===== src/rtl/game_status_ctrl.sv =====
// Game progress controller: stage, lives and status flags for the UI overlay.
// Optional GAME_STATUS_EXTRA_LIFE_EN grants one life (capped) per stage cleared.
module game_status_ctrl #(
   parameter int MAX_LIFE      = 5,
   parameter int NUM_STAGES    = 10,
   parameter int INVULN_FRAMES = 60,
   parameter int PAUSE_FRAMES  = 120
) (
   input  logic       clk,
   input  logic       reset_n,
   input  logic       frame_tick,
   input  logic       start,
   input  logic       hit,
   input  logic       stage_clear,
   output logic [3:0] stage,
   output logic [2:0] life,
   output logic       playing,
   output logic       invuln,
   output logic       game_over,
   output logic       win
);

   typedef enum logic [2:0] {
      IDLE, PLAY, HIT, CLEAR, OVER, WIN
   } state_t;

   state_t     state, state_nx;
   logic [3:0] stage_nx;
   logic [2:0] life_nx;
   logic [7:0] cnt, cnt_nx;

   always_ff @(posedge clk) begin
      if (!reset_n) begin
         state <= IDLE;
         stage <= 4'd0;
         life  <= 3'(MAX_LIFE);
         cnt   <= 8'd0;
      end else begin
         state <= state_nx;
         stage <= stage_nx;
         life  <= life_nx;
         cnt   <= cnt_nx;
      end
   end

   always_comb begin
      state_nx = state;
      stage_nx = stage;
      life_nx  = life;
      cnt_nx   = cnt;
      unique case (state)
         IDLE: begin
            stage_nx = 4'd0;
            life_nx  = 3'(MAX_LIFE);
            if (start) begin
               state_nx = PLAY;
               stage_nx = 4'd1;
            end
         end
         PLAY: begin
            // A simultaneous hit is dropped in favour of the clear
            if (stage_clear) begin
               state_nx = CLEAR;
               cnt_nx   = 8'(PAUSE_FRAMES);
            end else if (hit && life == 3'd1) begin
               state_nx = OVER;
               life_nx  = 3'd0;
            end else if (hit) begin
               state_nx = HIT;
               life_nx  = life - 3'd1;
               cnt_nx   = 8'(INVULN_FRAMES);
            end
         end
         HIT: begin
            if (stage_clear) begin
               state_nx = CLEAR;
               cnt_nx   = 8'(PAUSE_FRAMES);
            end else if (frame_tick) begin
               cnt_nx = cnt - 8'd1;
               if (cnt == 8'd1)
                  state_nx = PLAY;
            end
         end
         CLEAR: begin
            if (frame_tick) begin
               cnt_nx = cnt - 8'd1;
               if (cnt == 8'd1) begin
                  if (stage == 4'(NUM_STAGES)) begin
                     state_nx = WIN;
                  end else begin
                     state_nx = PLAY;
                     stage_nx = stage + 4'd1;
`ifdef GAME_STATUS_EXTRA_LIFE_EN
                     if (life < 3'(MAX_LIFE))
                        life_nx = life + 3'd1;
`endif
                  end
               end
            end
         end
         OVER, WIN: begin
            if (start) begin
               state_nx = IDLE;
               stage_nx = 4'd0;
               life_nx  = 3'(MAX_LIFE);
            end
         end
         default: state_nx = IDLE;
      endcase
   end

   always_comb begin
      playing   = 1'b0;
      invuln    = 1'b0;
      game_over = 1'b0;
      win       = 1'b0;
      unique case (state)
         PLAY:    playing = 1'b1;
         HIT: begin
            playing = 1'b1;
            invuln  = 1'b1;
         end
         OVER:    game_over = 1'b1;
         WIN:     win = 1'b1;
         default: ;
      endcase
   end

endmodule


===== config.mk =====
export PLATFORM = ihp-sg13g2
export DESIGN_NAME = game_status_ctrl
export DESIGN_NICKNAME = d
export VERILOG_FILES = /design/src/rtl/game_status_ctrl.sv
export SDC_FILE = /design/constraint.sdc
export NUM_CORES = 1
export LEC_CHECK = 0
export BUFFER_PORTS_ARGS = -buffer_cell sg13g2_buf_2
export CORE_MARGIN = 20
export CORE_UTILIZATION = 40
export DETAILED_ROUTE_END_ITERATION = 8
export MAX_ROUTING_LAYER = Metal4
export PLACE_DENSITY = 0.58
export SYNTH_ARGS = -nofsm -noshare
export SYNTH_HDL_FRONTEND = slang
export SYNTH_SLANG_ARGS = --single-unit

===== constraint.sdc =====
create_clock -name clk -period 1.6 [get_ports clk]
set_input_delay 0.24 -clock clk [delete_from_list [all_inputs] [get_ports clk]]
set_output_delay 0.24 -clock clk [all_outputs]
set_load 0.02 [all_outputs]

==> results of run 1 <==
[cell families after synthesis]
group                     Yosys count  share of synthesized area [%]
other                               1                          0.330
buffers and inverters              15                           5.11
xor gates and xnor gates            4                           2.64
and+or+nand+nor                    72                           31.4
DFF                                18                           40.1
muxes                               1                          0.824
AOI/OAI and AO/OA                  44                           19.6
[cells in the mapped netlist, types with 5 or more instances]
cell type  number
a21oi_1        18
dfrbpq_1       18
o21ai_1        18
nor2_1         15
inv_1          10
nand3_1         7
nand2_1         6
nand2b_1        6
nand3b_1        6
nor2b_1         6
nor3_1          6
and2_1          5
[layout by cell type (no fill, tap or decap), types with 5 or more instances in the layout]
cell,netlist,layout
inv_1,10,12
buf_4,0,5
and2_1,5,5
nand2b_1,6,6
nand3_1,7,7
tiehi,1,18
nor3_1,6,6
a21oi_1,18,18
buf_1,1,10
dfrbpq_1,18,18
nor2_1,15,15
nand3b_1,6,6
nand2_1,6,6
nor2b_1,6,6
o21ai_1,18,18
buf_2,3,16
[per-layer routing]
| metal | GRT usage, % | share of wire, % |
|---|---|---|
| Metal3 | 8.04 | 45 |
| Metal2 | 12.3 | 54 |
| Metal5 | - | 0 |
| Metal4 | 0 | 1.3 |
[where the power goes]
part / switching (mW) / total, mW / internal (mW)
registers: 0.0742 / 0.831 / 0.757
clock network: 0.110 / 0.229 / 0.119
logic: 0.356 / 0.600 / 0.244
total: 0.540 / 1.66 / 1.12
[worst max-delay path: cells and delay by family (launching register included)]
kind | cells | cell delay, ns
buffers and inverters | 1 | 0.12
AO/OA/AOI/OAI | 2 | 0.38
AND/OR/NAND/NOR | 3 | 0.43
flip-flops | 1 | 0.22
[registers in the layout, summed over array words and instances (netlist names)]
| name | flops |
|---|---|
| cnt | 8 |
| life | 3 |
| stage | 4 |
| state | 3 |
[final cells by class]
cell class                      instances  area (um2)  area share (%)
Clock buffer                            5        72.6            2.83
Clock inverter                          2        10.9           0.424
Inverter                               10        54.4            2.12
Multi-Input combinational cell        121        1200            46.7
Sequential cell                        18         882            34.3
Tie cell                               18         131            5.09
Timing Repair Buffer                   26         218            8.48
[through the flow]
| step | cell area [um2] | utilization [%] | setup slack [ns] | hold slack (ns) |
|---|---|---|---|---|
| after floorplan | 2320 | - | 0.581 | 0.284 |
| final | 2570 | 51.0 | 0.324 | 0.262 |
| after global routing | 2570 | 51.0 | 0.211 | 0.257 |
| after detailed placement | 2480 | 49.4 | 0.352 | 0.312 |
| after global placement | 2480 | 49.4 | 0.377 | 0.308 |
| after CTS | 2570 | 51.0 | 0.339 | 0.253 |
[worst max path at each step]
stage	endpoint	cells past startpoint	startpoint
2_1_floorplan	stage[3]	6	state[1]
3_3_place_gp	life[2]	6	state[2]
6_report	life[2]	6	state[0]
5_1_grt	life[2]	6	state[2]
4_1_cts	life[2]	6	state[0]
3_5_place_dp	life[2]	6	state[0]
==> impl_metrics.py, run 1 <==
metrics = {
    "worst_hold_path": {
        "whs_endpoint": "cnt[5]",
        "hold_path_depth": 2,
        "hp-class": "primary input to flop",
        "worstHoldStart": "reset_n",
    },
    "die": {
        "die_x_um": 114,
        "die_y_um": 114,
        "tapcell.inserted": 0,
        "coreArea_mm2": 0.00503,
        "io_pins": 17,
        "dieArea_mm2": 0.0130,
        "rows": 18,
        "start_util_pct": 43.8,
    },
    "grt": {
        "grt_max_degree": 9,
        "antenna_found_initial": 0,
        "grt_pass1_vias": 1172,
        "grt_overflow": 0,
        "globalRouteTotalUtil_pct": 6.89,
        "grt_pass1_wl_um": 7100,
    },
    "worst_setup_path": {
        "worstReg2RegStart": "state[0]",
        "startpoint_type": "flop",
        "crit_path_max_incr_delay_ns": 0.32,
        "worstPathCellList": "buf_1, nor2b_1, a221oi_1, and3_1, a21oi_1, nand2b_1",
        "ff2ff_setup_slack_ns": 0.32,
        "cp_data_required_time_ns": 1.67,
        "crit_fanout": 6,
        "cp_slowest_cell": "a221oi_1",
        "worstReg2RegEnd": "life[2]",
        "crit_arrival_ns": 1.35,
        "worstRegToRegCells": 6,
        "worstSetupPathType": "flop to flop",
        "worst_setup_path_end_kind": "flop",
    },
    "sta": {
        "final_hold_viol_count": 0,
        "worst_slew_pin_slew_ns": 0.344,
        "fmax_mhz": 784,
        "rsz0062_at_grt": "no",
        "drv_fanout": 0,
        "fin_setup_tns_ns": 0,
        "final-setup-viol-count": 0,
        "slew_headroom_pct": 86.3,
        "skew_ns": 0.00718,
        "slew_viol_final": 0,
        "min_period_over_period_pct": 79.8,
        "fin_crit_ns": 1.28,
    },
    "routing": {
        "drt_first_pass_iters": 4,
        "metal2Wirelength_um": 2300,
        "vias": 1151,
        "routed_wl_um": 4290,
        "drtIter0Drc": 47,
        "route.detailed.drc": 0,
        "wl_per_cell_um": 21.5,
        "wl_metal4_um": 55,
        "dr_wl_metal3_um": 1930,
        "drtAntennaViolNets": 0,
        "drt-vias-per-instance": 5.76,
    },
    "cts": {
        "holdBufCountCts": 0,
        "cts_buffers": 5,
        "cts_resized": 0,
        "postCtsSetupBuffers": 0,
        "clock_latency_ns": 0.19,
        "clk_path_buf_depth": 2,
        "cts_tree": "built",
        "root_buffer": "buf_4",
        "cts.reportedPaths.clkPinSlew_ns": 0.04,
        "cts_max_level": 2,
        "clock-sinks": 18,
    },
    "synth": {
        "yosys-top-cells-area": "dfrbpq_1 40%, a21oi_1 7.4%, o21ai_1 7.4%",
        "yosys_warnings": 1,
        "ys.flop_type": "dfrbpq_1",
        "ys_ff_latch": 18,
        "postSynthAreaPerCell_um2": 14.2,
        "synth_area_mm2": 0.00220,
        "ys_seq_area_share_pct": 40.1,
        "yosysTopAreaCell": "dfrbpq_1",
        "synth_cells": 155,
        "ys_types": 32,
        "synth.top_cell.area_share_pct": 40.1,
    },
    "final_layout": {
        "num-nets-final": 206,
        "fillCellCount": 298,
        "drive_gt1_share_pct": 12.5,
        "fin_cells": 200,
        "synthToLayoutAreaGrowth_pct": 16.7,
        "diodes": 0,
    },
    "run": {
        "drv_cap": 0,
    },
    "place": {
        "io_buffers": 16,
        "post-place-cells": 193,
        "hpwl_um": 3350,
        "gp_congestion": 0.604,
    },
    "power": {
        "power_mw": 1.66,
        "p_leak_nw": 164,
        "power_density_mw_per_mm2": 647,
        "peakVddDrop_mv": 3.70,
    },
    "run_status": {
        "status": "finished clean",
    },
}
No activity file was read; power rests on OpenSTA's default activity.
==> run 2: changes to the inputs <==
Settings changed: ABC_AREA set to 1.
Clock period 1.6 ns to 1.2 ns, I/O delays scaled along.
==> impl_metrics.py, run 2 <==
metrics = {
    "routing": {
        "drtIter0Drc": 35,
        "routed_wl_um": 4190,
        "wl_per_cell_um": 18.2,
        "drt_first_pass_iters": 4,
        "drtAntennaViolNets": 0,
        "drt-vias-per-instance": 5.35,
        "vias": 1230,
        "route.detailed.drc": 0,
    },
    "final_layout": {
        "diodes": 0,
        "largest_reg_flops": 8,
        "layout_common_cells": "39 x nand2_1, 25 x inv_1, 25 x nor2_1, 18 x tiehi, 17 x nand3_1",
        "largestRegisters": "cnt: 8 flops, stage: 4 flops",
        "synthToLayoutAreaGrowth_pct": 17.2,
        "drive_gt1_share_pct": 19.6,
        "num-nets-final": 236,
        "top_register": "cnt",
        "final_common_cell": "nand2_1",
    },
    "power": {
        "internal_power_mw": 1.65,
        "p_clk_share_pct": 11.6,
        "p_comb_share_pct": 43.3,
        "p_leak_nw": 176,
        "power_density_mw_per_mm2": 992,
        "p_switching_uw": 986,
        "seqPwrFrac_pct": 45.2,
        "sw_frac_of_total_pct": 37.4,
        "peakVddDrop_mv": 9.27,
    },
    "cts": {
        "holdBufCountCts": 0,
        "root_buffer": "buf_4",
        "cts.reportedPaths.clkPinSlew_ns": 0.05,
        "clock-sinks": 18,
        "clock_latency_ns": 0.19,
        "cts_tree": "built",
        "postCtsSetupBuffers": 0,
        "clk_path_buf_depth": 2,
        "cts_buffers": 5,
        "cts_max_level": 2,
    },
    "grt": {
        "metal3_usage_pct": 6.93,
        "grt_max_degree": 9,
        "grt_pass1_wl_um": 6870,
        "grt_pass1_vias": 1253,
        "metal2_usage_pct": 11.8,
        "globalRouteTotalUtil_pct": 6.32,
        "metal4_usage_pct": 0,
        "top_usage_layer": "Metal2",
        "antenna_found_initial": 0,
        "grt_overflow": 0,
    },
    "synth": {
        "yosys_warnings": 1,
        "ys_seq_area_share_pct": 38.9,
        "ys.flop_type": "dfrbpq_1",
        "synth_cells": 187,
        "postSynthAreaPerCell_um2": 12.1,
        "ys_top_cells_by_count": "39 x nand2_1, 26 x nor2_1, 23 x inv_1, 18 x dfrbpq_1, 17 x nand3_1",
        "yosys-top-cells-area": "dfrbpq_1 39%, nand2_1 12%, nor2_1 8.3%",
        "ys_types": 20,
        "yosysTopAreaCell": "dfrbpq_1",
        "synth.top_cell.area_share_pct": 38.9,
        "ys_ff_latch": 18,
        "synth.most_common_cell": "nand2_1",
        "synth_area_mm2": 0.00227,
    },
    "run_status": {
        "status": "finished clean",
    },
    "sta": {
        "fin_setup_tns_ns": 0,
        "worst_slew_pin_slew_ns": 0.231,
        "whs_ns": 0.177,
        "slew_viol_final": 0,
        "fin_ws_ns": 0.118,
        "fmax_mhz": 924,
        "final_hold_viol_count": 0,
        "final-setup-viol-count": 0,
        "min_period_over_period_pct": 90.2,
        "drv_fanout": 0,
        "skew_ns": 0.00760,
        "slew_headroom_pct": 90.8,
        "fin_crit_ns": 1.08,
    },
    "worst_setup_path": {
        "crit_fanout": 6,
        "worst_setup_path_end_kind": "flop",
        "worstSetupPathType": "flop to flop",
        "cp_data_required_time_ns": 1.27,
        "crit_arrival_ns": 1.15,
        "startpoint_type": "flop",
    },
    "die": {
        "die_x_um": 115,
        "tapcell.inserted": 0,
        "dieArea_mm2": 0.0133,
        "start_util_pct": 42.2,
        "die_y_um": 115,
        "rows": 19,
        "coreArea_mm2": 0.00538,
        "io_pins": 17,
    },
    "place": {
        "hpwl_um": 3410,
        "io_buffers": 16,
        "gp_congestion": 0.597,
        "dp_slack_ns": 0.104,
    },
    "run": {
        "drv_cap": 0,
    },
    "worst_hold_path": {
        "hp-class": "primary input to flop",
    },
}
[run 2: kinds of logic after synthesis]
family / count (synthesis) / share of synthesized area, %
flip-flops: 18 / 38.9
other: 1 / 0.320
AND/OR/NAND/NOR: 110 / 39.8
AO/OA/AOI/OAI: 26 / 10.9
XOR/XNOR: 3 / 1.92
buffers and inverters: 29 / 8.23
[run 2: layout make-up]
type | instances | area [um2]
Fill cell | 344 | 2720
Multi-Input combinational cell | 139 | 1200
Sequential cell | 18 | 887
Timing Repair Buffer | 20 | 181
Inverter | 28 | 172
Tie cell | 18 | 131
Clock buffer | 5 | 72.6
Clock inverter | 2 | 10.9
[run 2: per-stage QoR]
step	std cells	power, mW	cell area, um2	utilization (%)
2_1_floorplan	204	2.02	2390	-
3_3_place_gp	223	2.31	2550	47.5
3_5_place_dp	223	2.32	2550	47.5
4_1_cts	230	2.63	2640	49.1
5_1_grt	230	2.84	2660	49.5
6_report	230	2.64	2660	49.5
[run 2: power groups by stage]
| stage | sequential (mW) | combinational [mW] | clock (mW) |
|---|---|---|---|
| final | 1.19 | 1.14 | 0.305 |
| after global routing | 1.21 | 1.29 | 0.345 |
| after CTS | 1.18 | 1.13 | 0.320 |
| after detailed placement | 1.19 | 1.12 | 0 |
| after global placement | 1.19 | 1.12 | 0 |
| after floorplan | 1.19 | 0.834 | 0 |
[run 2: final timing paths]
| path | depth (start not counted) | start | to | slack, ns |
|---|---|---|---|---|
| max | 8 | state[2] | life[2] | 0.12 |
| min | 2 | reset_n | life[0] | 0.18 |
| max reg2reg | 8 | state[2] | life[2] | 0.12 |
| min reg2reg | 2 | cnt[4] | cnt[4] | 0.31 |
[run 2: repair_timing]
item / CTS / global route
gates resized for setup: 0 / 6
endpoints found under the setup margin: 0 / 9
hold endpoints to repair: 0 / 0
[run 2: worst max-delay path, cell delays in order (launching register included)]
cell and delay (ns):
dfrbpq_2 0.23, inv_4 0.04, nand2_2 0.05, buf_1 0.09
nor2_1 0.04, nor3_1 0.20, nand3_1 0.15, a21oi_1 0.10
o21ai_1 0.05
[run 2: per-layer routing]
layer	vias up	wire length, um
Metal4	0	62
Metal2	533	2410
Metal1	679	-
Metal5	-	0
Metal3	18	1720
==> run 3: changes to the inputs <==
Settings changed: CORE_MARGIN 20 to 25, SLEW_MARGIN set to 20.
==> impl_metrics.py, run 3 (synthesized netlist as in run 2, its figures left out) <==
metrics = {
    "worst_setup_path": {
        "worst_setup_path_end_kind": "flop",
        "worstReg2RegEnd": "cnt[7]",
        "startpoint_type": "flop",
        "crit_arrival_ns": 1.16,
        "worstRegToRegCells": 8,
        "crit_fanout": 8,
        "cp_data_required_time_ns": 1.25,
        "worstSetupPathType": "flop to flop",
        "ff2ff_setup_slack_ns": 0.08,
        "worstReg2RegStart": "state[0]",
    },
    "sta": {
        "slew_headroom_pct": 90.6,
        "worst_slew_pin_slew_ns": 0.236,
        "fmax_mhz": 897,
        "drv_fanout": 0,
        "final-setup-viol-count": 0,
        "slew_viol_final": 0,
        "min_period_over_period_pct": 92.9,
        "final_hold_viol_count": 0,
        "skew_ns": 0.00259,
        "fin_crit_ns": 1.12,
    },
    "routing": {
        "drt-vias-per-instance": 5.37,
        "drtAntennaViolNets": 0,
        "vias": 1236,
        "routed_wl_um": 4160,
        "drt_first_pass_iters": 4,
        "route.detailed.drc": 0,
        "drtIter0Drc": 119,
        "wl_per_cell_um": 18.1,
    },
    "cts": {
        "clock-sinks": 18,
        "root_buffer": "buf_4",
        "cts_tree": "built",
        "cts.reportedPaths.clkPinSlew_ns": 0.04,
        "cts_max_level": 2,
        "clk_path_buf_depth": 2,
        "cts_buffers": 5,
        "clock_latency_ns": 0.19,
    },
    "place": {
        "gp_congestion": 0.592,
        "hpwl_um": 3430,
        "place_area_mm2": 0.00255,
        "io_buffers": 16,
        "post-place-cells": 222,
    },
    "grt": {
        "metal2_usage_pct": 10.4,
        "metal4_usage_pct": 0,
        "grt_pass1_wl_um": 7220,
        "globalRouteTotalUtil_pct": 5.54,
        "grt_max_degree": 9,
        "top_usage_layer": "Metal2",
        "grt_pass1_vias": 1291,
        "grt_overflow": 0,
        "antenna_found_initial": 0,
        "metal3_usage_pct": 6.06,
    },
    "final_layout": {
        "num-nets-final": 236,
        "stdcell_area_mm2": 0.00267,
        "final_common_cell": "nand2_1",
        "top_register": "cnt",
        "drive_gt1_share_pct": 20.9,
        "largestRegisters": "cnt: 8 flops, stage: 4 flops",
        "diodes": 0,
        "synthToLayoutAreaGrowth_pct": 17.5,
        "fin_cells": 230,
        "largest_reg_flops": 8,
        "layout_common_cells": "38 x nand2_1, 25 x nor2_1, 24 x inv_1, 18 x tiehi, 17 x nand3_1",
    },
    "die": {
        "die_x_um": 125,
        "coreArea_mm2": 0.00538,
        "dieArea_mm2": 0.0157,
        "start_util_pct": 42.2,
        "tapcell.inserted": 0,
        "io_pins": 17,
        "die_y_um": 125,
        "rows": 19,
    },
    "worst_hold_path": {
        "worstHoldStart": "reset_n",
        "whs_endpoint": "life[0]",
        "hp-class": "primary input to flop",
        "hold_path_depth": 2,
    },
    "run": {
        "drv_cap": 0,
    },
    "power": {
        "p_leak_nw": 175,
        "power_mw": 2.64,
        "power_density_mw_per_mm2": 990,
        "peakVddDrop_mv": 9.90,
    },
    "run_status": {
        "status": "finished clean",
    },
}
run 3: metal layers:
layer,wire [um],up-vias
Metal5,0,-
Metal3,1680,26
Metal4,135,0
Metal2,2350,534
Metal1,-,676
run 3: how the worst max path moves through the flow:
stage	from	endpoint	slack, ns	cells after the start
3_3_place_gp	cnt[1]	state[1]	0.03	9
4_1_cts	cnt[1]	state[2]	0.04	9
5_1_grt	state[0]	cnt[7]	-0.005	8
6_report	state[0]	cnt[7]	0.08	8
2_1_floorplan	state[1]	state[0]	0.20	10
3_5_place_dp	frame_tick	state[2]	0.03	11
run 3: timing repair:
item | CTS | global route
setup endpoints to repair | 0 | 10
gates resized for setup | 0 | 10
setup buffers | 0 | 1
hold buffers | 0 | 0
run 3: layout make-up:
| type | instances | area, um2 |
|---|---|---|
| inverters | 28 | 174 |
| multi-input cells | 139 | 1210 |
| clock inverters | 2 | 10.9 |
| clock buffers | 5 | 72.6 |
| repair buffers | 20 | 181 |
| fillers | 344 | 2710 |
| tie cells | 18 | 131 |
| flip-flops and latches | 18 | 889 |
run 3: through the flow:
| step | util (%) | setup slack, ns | setup TNS [ns] | hold WS (ns) |
|---|---|---|---|---|
| 2_1_floorplan | - | 0.203 | 0 | 0.277 |
| 3_3_place_gp | 47.3 | 0.0342 | 0 | 0.290 |
| 3_5_place_dp | 47.3 | 0.0285 | 0 | 0.308 |
| 4_1_cts | 48.9 | 0.0404 | 0 | 0.173 |
| 5_1_grt | 49.6 | -0.00509 | -0.00509 | 0.173 |
| 6_report | 49.6 | 0.0850 | 0 | 0.174 |
run 3: worst max-delay path, cell delays in order, from the launching register on:
cell and delay (ns):
dfrbpq_1 0.24, nand2_2 0.12, inv_1 0.08, nand2_2 0.09, nor2_2 0.09, nor2_2 0.10, inv_4 0.06, o21ai_1 0.08
nor3_1 0.11
run 3: power breakdown:
group | internal (mW) | switching [mW] | total (mW)
Sequential | 1.07 | 0.129 | 1.19
Combinational | 0.433 | 0.715 | 1.15
Clock | 0.158 | 0.139 | 0.297
